--- config.mk ---
export PLATFORM = ihp-sg13g2
export DESIGN_NAME = chunked_addsub_seq
export DESIGN_NICKNAME = d
export VERILOG_FILES = /design/src/rtl/chunked_addsub_seq.sv
export SDC_FILE = /design/constraint.sdc
export NUM_CORES = 1
export LEC_CHECK = 0
export BUFFER_PORTS_ARGS = -buffer_cell sg13g2_buf_2
export CAP_MARGIN = 20
export CORE_UTILIZATION = 40
export DETAILED_ROUTE_END_ITERATION = 8
export SLEW_MARGIN = 20
export SYNTH_ARGS = -nofsm -noshare
export SYNTH_HDL_FRONTEND = slang
export SYNTH_SLANG_ARGS = --single-unit
--- constraint.sdc ---
create_clock -name clk -period 4.2 [get_ports clk]
set_input_delay 0.21 -clock clk [delete_from_list [all_inputs] [get_ports clk]]
set_output_delay 0.21 -clock clk [all_outputs]
set_load 0.01 [all_outputs]
--- src/rtl/chunked_addsub_seq.sv ---
// Sequential W-bit adder/subtractor that pushes one N-bit chunk per cycle
// through a single shared adder. Optional `zero` flag: CHUNKED_ADDSUB_SEQ_ZERO_FLAG_EN.
module chunked_addsub_seq #(
  parameter int N      = 8,
  parameter int CHUNKS = 4
) (
  input  logic                clk,
  input  logic                rst_n,
  input  logic                start,
  input  logic                op_sub,
  input  logic [N*CHUNKS-1:0] a,
  input  logic [N*CHUNKS-1:0] b,
  output logic                busy,
  output logic                done,
  output logic [N*CHUNKS-1:0] result,
  output logic                cout,
  output logic                overflow
`ifdef CHUNKED_ADDSUB_SEQ_ZERO_FLAG_EN
  ,
  output logic                zero
`endif
);

  localparam int W     = N * CHUNKS;
  localparam int IDX_W = (CHUNKS > 1) ? $clog2(CHUNKS) : 1;

  typedef enum logic [1:0] {
    IDLE = 2'd0,
    RUN  = 2'd1,
    DONE = 2'd2
  } state_t;

  state_t           state_q, state_d;
  logic [IDX_W-1:0] idx_q, idx_d;
  logic             carry_q, carry_d;
  logic [W-1:0]     result_q, result_d;
  logic             cout_q, cout_d;
  logic             ovf_q, ovf_d;
  logic [W-1:0]     a_q, b_q;
  logic             load;

  logic [N-1:0]     chunk_a, chunk_b;
  logic [N:0]       chunk_sum;
  logic             msb_cin;
  logic             last_chunk;

  // Shared chunk adder; b_q already holds ~b for subtraction, carry_q the +1.
  always_comb begin
    chunk_a    = a_q[idx_q*N +: N];
    chunk_b    = b_q[idx_q*N +: N];
    chunk_sum  = {1'b0, chunk_a} + {1'b0, chunk_b} + {{N{1'b0}}, carry_q};
    msb_cin    = chunk_a[N-1] ^ chunk_b[N-1] ^ chunk_sum[N-1];
    last_chunk = (idx_q == IDX_W'(CHUNKS - 1));
  end

`ifdef CHUNKED_ADDSUB_SEQ_ZERO_FLAG_EN
  logic zero_q, zero_d;
`endif

  always_comb begin
    // NOTE: every combinationally assigned signal gets a default first, so no
    // path through the case leaves it unassigned and no latch is inferred.
    state_d  = state_q;
    idx_d    = idx_q;
    carry_d  = carry_q;
    result_d = result_q;
    cout_d   = cout_q;
    ovf_d    = ovf_q;
    load     = 1'b0;
`ifdef CHUNKED_ADDSUB_SEQ_ZERO_FLAG_EN
    zero_d   = zero_q;
`endif
    unique case (state_q)
      IDLE, DONE: begin
        if (start) begin
          load    = 1'b1;
          idx_d   = '0;
          carry_d = op_sub;
          state_d = RUN;
        end else begin
          state_d = IDLE;
        end
      end
      RUN: begin
        // NOTE: blocking assignments here, so the zero test below sees the
        // freshly merged chunk; registers themselves only use <=.
        result_d[idx_q*N +: N] = chunk_sum[N-1:0];
        carry_d                = chunk_sum[N];
        idx_d                  = idx_q + IDX_W'(1);
        if (last_chunk) begin
          idx_d   = '0;
          cout_d  = chunk_sum[N];
          ovf_d   = msb_cin ^ chunk_sum[N];
          state_d = DONE;
`ifdef CHUNKED_ADDSUB_SEQ_ZERO_FLAG_EN
          zero_d  = (result_d == '0);
`endif
        end
      end
      default: state_d = IDLE;
    endcase
  end

  always_ff @(posedge clk or negedge rst_n) begin
    if (!rst_n) begin
      state_q  <= IDLE;
      idx_q    <= '0;
      carry_q  <= 1'b0;
      result_q <= '0;
      cout_q   <= 1'b0;
      ovf_q    <= 1'b0;
    end else begin
      state_q  <= state_d;
      idx_q    <= idx_d;
      carry_q  <= carry_d;
      result_q <= result_d;
      cout_q   <= cout_d;
      ovf_q    <= ovf_d;
    end
  end

  // NOTE: operand holding registers are deliberately not reset; they are only
  // read in RUN, which is always entered through a load.
  always_ff @(posedge clk) begin
    if (load) begin
      a_q <= a;
      b_q <= op_sub ? ~b : b;
    end
  end

`ifdef CHUNKED_ADDSUB_SEQ_ZERO_FLAG_EN
  always_ff @(posedge clk or negedge rst_n) begin
    if (!rst_n) zero_q <= 1'b0;
    else        zero_q <= zero_d;
  end
  assign zero = zero_q;
`endif

  // Status outputs decode registered state only.
  assign busy     = (state_q == RUN);
  assign done     = (state_q == DONE);
  assign result   = result_q;
  assign cout     = cout_q;
  assign overflow = ovf_q;

endmodule

==> results of run 1 <==
## sequential cells by signal, indices dropped and copies added, names as in the netlist
| register | cells |
|---|---|
| a_q | 32 |
| b_q | 32 |
| result | 32 |
| idx_q | 2 |
| state_q | 2 |
| carry_q | 1 |
| cout | 1 |
| overflow | 1 |
## cell usage in the layout, fill, tap and decap left out, drive strengths merged, types with 2 or more instances in the layout
cell	Yosys	layout
nand2b	4	4
dfrbpq	103	103
nor2b	2	2
a22oi	3	3
a21o	4	4
nand3	3	3
mux2	42	42
xor2	8	8
buf	32	153
xnor2	39	39
o21ai	65	65
nor2	10	10
inv	3	12
tiehi	1	64
nand2	65	65
a21oi	5	5
and2	2	2
mux4	16	16
## worst min-delay path by stage
| stage | startpoint | endpoint | slack, ns | cells after the start |
|---|---|---|---|---|
| after global placement | result[20] | result[20] | 0.27 | 2 |
| final | a[25] | a_q[25] | 0.10 | 2 |
| after CTS | a[25] | a_q[25] | 0.08 | 2 |
| after floorplan | b_q[15] | b_q[15] | 0.26 | 2 |
| after detailed placement | result[28] | result[28] | 0.28 | 2 |
| after global routing | a[2] | a_q[2] | 0.08 | 2 |
## per-stage QoR
step,setup WS (ns),hold slack (ns)
2_1_floorplan,2.68,0.262
4_1_cts,1.91,0.0822
6_report,1.92,0.104
3_5_place_dp,1.94,0.276
5_1_grt,1.76,0.0788
3_3_place_gp,2.01,0.272
## area by class of cell
cell class / instances / area (um2)
multi-input combinational: 275 / 3500
timing repair buffer: 136 / 1170
inverter: 3 / 16.3
clock buffer: 17 / 749
tie: 64 / 464
sequential: 103 / 5050
clock inverter: 9 / 49.0
fill: 1222 / 10900
## routing by layer
| layer | vias to the layer above | wire length, um | global-route usage |
|---|---|---|---|
| Metal5 | - | 0 | 0 |
| Metal2 | 1510 | 8600 | 0.159 |
| Metal1 | 1833 | - | - |
| Metal3 | 34 | 7570 | 0.110 |
| Metal4 | 0 | 201 | 0 |
## kinds of logic (layout without fill, tap and decap cells)
group,count (synthesis),after routing,synth area share
compound gates,78,78,0.0829
mux,58,58,0.154
flops,103,103,0.567
other cells,1,64,0.000815
buf+inv,35,165,0.0387
xor+xnor,47,47,0.0766
simple gates,92,92,0.0799
## worst max-delay path, cell delays in order, from the launching register on
cell      delay [ns]
dfrbpq_1        0.31
buf_1           0.30
buf_1           0.28
mux4_1          0.23
nor2_1          0.08
nor2_1          0.04
a221oi_1        0.33
a22oi_1         0.25
xnor2_1         0.22
o21ai_1         0.10
==> results.toml, run 1 <==
[setup_path]
crit_start = "idx_q[0]"
reg2reg_slack_ns = 1.92
r2r_end = "result[7]"
crit_fanout = 8
worstPathArrival_ns = 2.45
reg2reg_from = "idx_q[0]"
worstSetupEndpointType = "flip-flop"
setup.worst_path.class = "reg -> reg"
required_ns = 4.37
endpoint = "result[7]"
crit_path_start_kind = "flip-flop"
worst_r2r_path_depth = 9

[cts]
htree_levels = 4
clock-root-buffer = "buf_8"
path_clk_slew_ns = 0.03
numCtsBuffers = 17
cts.sinks = 103
postCtsSetupBuffers = 0
clock_latency_ns = 0.30
ctsLongestPathBuffers = 2
cts_resized = 0
hold_buffers = 0
cts_tree = "done"

[floorplanning]
initial_core_util = 0.406
die_h_um = 184
num_rows = 39
dieArea_mm2 = 0.0339
die_width_um = 184
nWellTaps = 0
core_mm2 = 0.0219
ios = 104

[timing]
max_freq_mhz = 439
drv_slew = 0
slew_headroom = 0.847
setup_viol = 0
hold_viol = 0
skew_ns = 0.00642
worst_slew_pin_slew_ns = 0.384
rsz0062_at_grt = "false"
period_share = 0.542
fin_tns_setup_ns = 0
drv_fanout = 1
period_minus_slack_ns = 2.28

[route]
viasPerCell = 5.56
post-route-drc-count = 0
postRouteAntennaNets = 0
wirelength_um = 16400
vias = 3377
drt_iter0_drc = 133
first_pass_iters = 4
wl_per_cell_um = 27.0

[logic_synthesis]
postSynthCellCount = 414
yosys_warnings = 1
synth_top_area_frac = 0.567
ys_types = 29
synthTopCellsByCount = "dfrbpq_1 (103), nand2_1 (65), o21ai_1 (65), mux2_1 (42), xnor2_1 (39)"
ys_seq_elements = 103
synth-seq-area-share = 0.567
synth_area_mm2 = 0.00890
ys.flop_type = "dfrbpq_1"
yosysMostFrequentCell = "dfrbpq_1"
synth_top_area_cell = "dfrbpq_1"
synth_area_per_cell_um2 = 21.5
ys_top_cells_by_area = "dfrbpq_1 (57%), mux2_1 (8.6%), mux4_1 (6.8%)"

[outcome]
violations = "max-fanout violations"
status = "finished, violations left"

[place]
portBuffers = 103
place_hpwl_um = 13300
place_area_mm2 = 0.0102
place.gp.congestion = 0.509
dp_cells = 581

[final_layout]
utilization = 0.502
stdcell_count = 607
drive_gt1_frac = 0.199
area_delta_synth_final_pct = 23.6
finalNetCount = 668
design_area_mm2 = 0.0110
num_antenna_cells = 0

[run]
drv_cap = 0

[grt]
grt_pass1_vias = 3721
grt_max_degree = 17
antenna_found_initial = 0
gr-total-overflow = 0
grt.total_usage = 0.0659
grt_pass1_wl_um = 25000

[min_path]
hold_class = "in -> reg"
Power of run 1 is left out: the tool's default activity adds up to more than one toggle a clock period on the data nets, which glitch-free logic cannot reach.
==> run 2, diff against run 1 <==
--- a/config.mk
+++ b/config.mk
@@ -5,6 +5,7 @@
 export SDC_FILE = /design/constraint.sdc
 export NUM_CORES = 1
 export LEC_CHECK = 0
+export ABC_AREA = 1
 export BUFFER_PORTS_ARGS = -buffer_cell sg13g2_buf_2
 export CAP_MARGIN = 20
 export CORE_UTILIZATION = 40
==> constraint.sdc (replaced) <==
create_clock -name clk -period 2.15 [get_ports clk]
set_input_delay 0.1075 -clock clk [delete_from_list [all_inputs] [get_ports clk]]
set_output_delay 0.1075 -clock clk [all_outputs]
set_load 0.01 [all_outputs]
==> results.toml, run 2 <==
[cts]
clock-root-buffer = "buf_8"
path_clk_slew_ns = 0.03
numCtsBuffers = 17
clock_latency_ns = 0.31
postCtsSetupBuffers = 0
htree_levels = 4
cts_resized = 0
cts_tree = "done"
cts.sinks = 103
ctsLongestPathBuffers = 2

[timing]
rsz0062_at_grt = "false"
drv_fanout = 1
fin_tns_setup_ns = 0
drv_slew = 0
max_freq_mhz = 516
skew_ns = 0.0203
holdWs_ns = 0.0163
period_minus_slack_ns = 1.94
hold_viol = 0
worst_slew_pin_slew_ns = 0.373
slew_headroom = 0.851
period_share = 0.901
setup_viol = 0

[outcome]
violations = "max-fanout violations"
status = "finished, violations left"

[route]
wirelength_um = 17300
drt_iter0_drc = 114
viasPerCell = 5.37
postRouteAntennaNets = 0
wl_per_cell_um = 24.3
first_pass_iters = 5
post-route-drc-count = 0
vias = 3826

[setup_path]
cp.buffers_inverters = 4
worstPathArrival_ns = 2.12
crit_fanout = 7
crit_cells = 15
required_ns = 2.33
slowest_delay_ns = 0.24
reg2reg_from = "idx_q[1]"
crit_path_start_kind = "flip-flop"
crit_slowest_cell = "dfrbpq_1"
r2r_end = "result[23]"
worstSetupEndpointType = "flip-flop"
cp_cell_sequence = "buf_1 -> inv_2 -> nor2_1 -> buf_1 -> buf_1 -> a22oi_1 -> nand2_1 -> xor2_1 -> nand2_2 -> nand3_1 -> nand3_1 -> nand2_2 -> nand2_1 -> nand2_2 -> a21oi_1"
reg2reg_slack_ns = 0.21
setup.worst_path.class = "reg -> reg"
critPathTopFamily = "simple AND/OR/NAND/NOR gates"
worst_r2r_path_depth = 15

[floorplanning]
initial_core_util = 0.414
nWellTaps = 0
die_width_um = 183
die_h_um = 183
dieArea_mm2 = 0.0336
ios = 104
core_mm2 = 0.0212
num_rows = 38

[grt]
grt_use_metal2 = 0.167
grt_use_metal4 = 0
grt_pass1_vias = 4179
use_metal3 = 0.122
antenna_found_initial = 0
grt.total_usage = 0.0711
top_usage_layer = "Metal2"
grt_pass1_wl_um = 27200
grt_max_degree = 17
gr-total-overflow = 0

[place]
place_hpwl_um = 13600
place.gp.congestion = 0.522
place_area_mm2 = 0.0102
portBuffers = 103

[min_path]
hold_class = "in -> reg"
hold_start = "a[10]"
min_to = "a_q[10]"
holdPathStages = 2

[logic_synthesis]
yosysMostFrequentCell = "dfrbpq_1"
ys_types = 22
synth_top_area_cell = "dfrbpq_1"
synth_top_area_frac = 0.574
ys.flop_type = "dfrbpq_1"
synth-seq-area-share = 0.574
postSynthCellCount = 479
synth_area_mm2 = 0.00879
ys_top_cells_by_area = "dfrbpq_1 (57%), mux2_1 (7.0%), a21oi_1 (6.8%)"
ys_seq_elements = 103
yosys_warnings = 1
synth_area_per_cell_um2 = 18.4
synthTopCellsByCount = "dfrbpq_1 (103), nor2_1 (73), a21oi_1 (66), nand2_1 (53), xnor2_1 (37)"

[final_layout]
finalNetCount = 773
area_delta_synth_final_pct = 30.4
utilization = 0.540
final_cell_mix = "dfrbpq_1 (103), buf_2 (103), nor2_1 (73)"
design_area_mm2 = 0.0115
drive_gt1_frac = 0.192
num_antenna_cells = 0
fillCellCount = 1167

[pwr]
finalPower_mw = 8.94
p_per_area_mw_per_mm2 = 780
p_leak_nw = 687
max-vdd-ir-drop_uv = 16400

[run]
drv_cap = 0
==> run 2: worst max path at each step <==
stage / start / end / slack, ns
5_1_grt: idx_q[1] / result[31] / 0.03
3_3_place_gp: idx_q[1] / cout / 0.31
6_report: idx_q[1] / result[23] / 0.21
3_5_place_dp: idx_q[1] / result[23] / 0.20
4_1_cts: idx_q[1] / cout / 0.21
2_1_floorplan: idx_q[1] / result[15] / 0.55
==> run 2: what timing repair did <==
action                                  in CTS  in global routing
hold buffers                                20                  6
endpoints found under the hold margin       20                  8
endpoints found under the setup margin       0                  0
==> run 2: cell families (layout without fill, tap and decap cells) <==
family,after synthesis,count (layout),share of synthesized area
multiplexers,34,34,0.0702
AND/OR/NAND/NOR,166,166,0.148
flip-flops,103,103,0.574
other,1,64,0.000826
buffers and inverters,43,213,0.0394
XOR/XNOR,43,43,0.0710
AO/OA/AOI/OAI,89,89,0.0963
==> run 2: layer usage <==
| layer | wire, um | share of wire |
|---|---|---|
| Metal2 | 8790 | 0.51 |
| Metal3 | 8360 | 0.48 |
| Metal4 | 163 | 0.0094 |
| Metal5 | 0 | 0 |
==> run 2: power breakdown <==
part	switching, mW	internal [mW]
Clock	0.550	1.13
Combinational	1.77	1.25
Sequential	0.361	3.88
==> run 2: area by class of cell <==
cell class	count	area (um2)	share of cell area
Tie cell	64	464	0.0405
Multi-Input combinational cell	332	3390	0.296
Clock inverter	9	49.0	0.00427
Clock buffer	17	749	0.0654
Sequential cell	103	5050	0.440
Timing Repair Buffer	171	1660	0.145
Inverter	16	96.2	0.00839
==> run 2: per-stage QoR <==
| step | setup WS [ns] | cells |
|---|---|---|
| after global placement | 0.315 | 660 |
| after CTS | 0.211 | 706 |
| after detailed placement | 0.201 | 660 |
| after floorplan | 0.552 | 542 |
| after global routing | 0.0345 | 712 |
| final | 0.213 | 712 |
==> run 2: worst register-to-register path, delay by kind of cell (launching register included) <==
kind	cells	stage delay, ns
and+or+nand+nor	8	0.68
buffers and inverters	4	0.61
DFF	1	0.24
xor gates and xnor gates	1	0.17
AOI/OAI and AO/OA	2	0.13
Note: power is estimated with default switching activity, not from simulation.
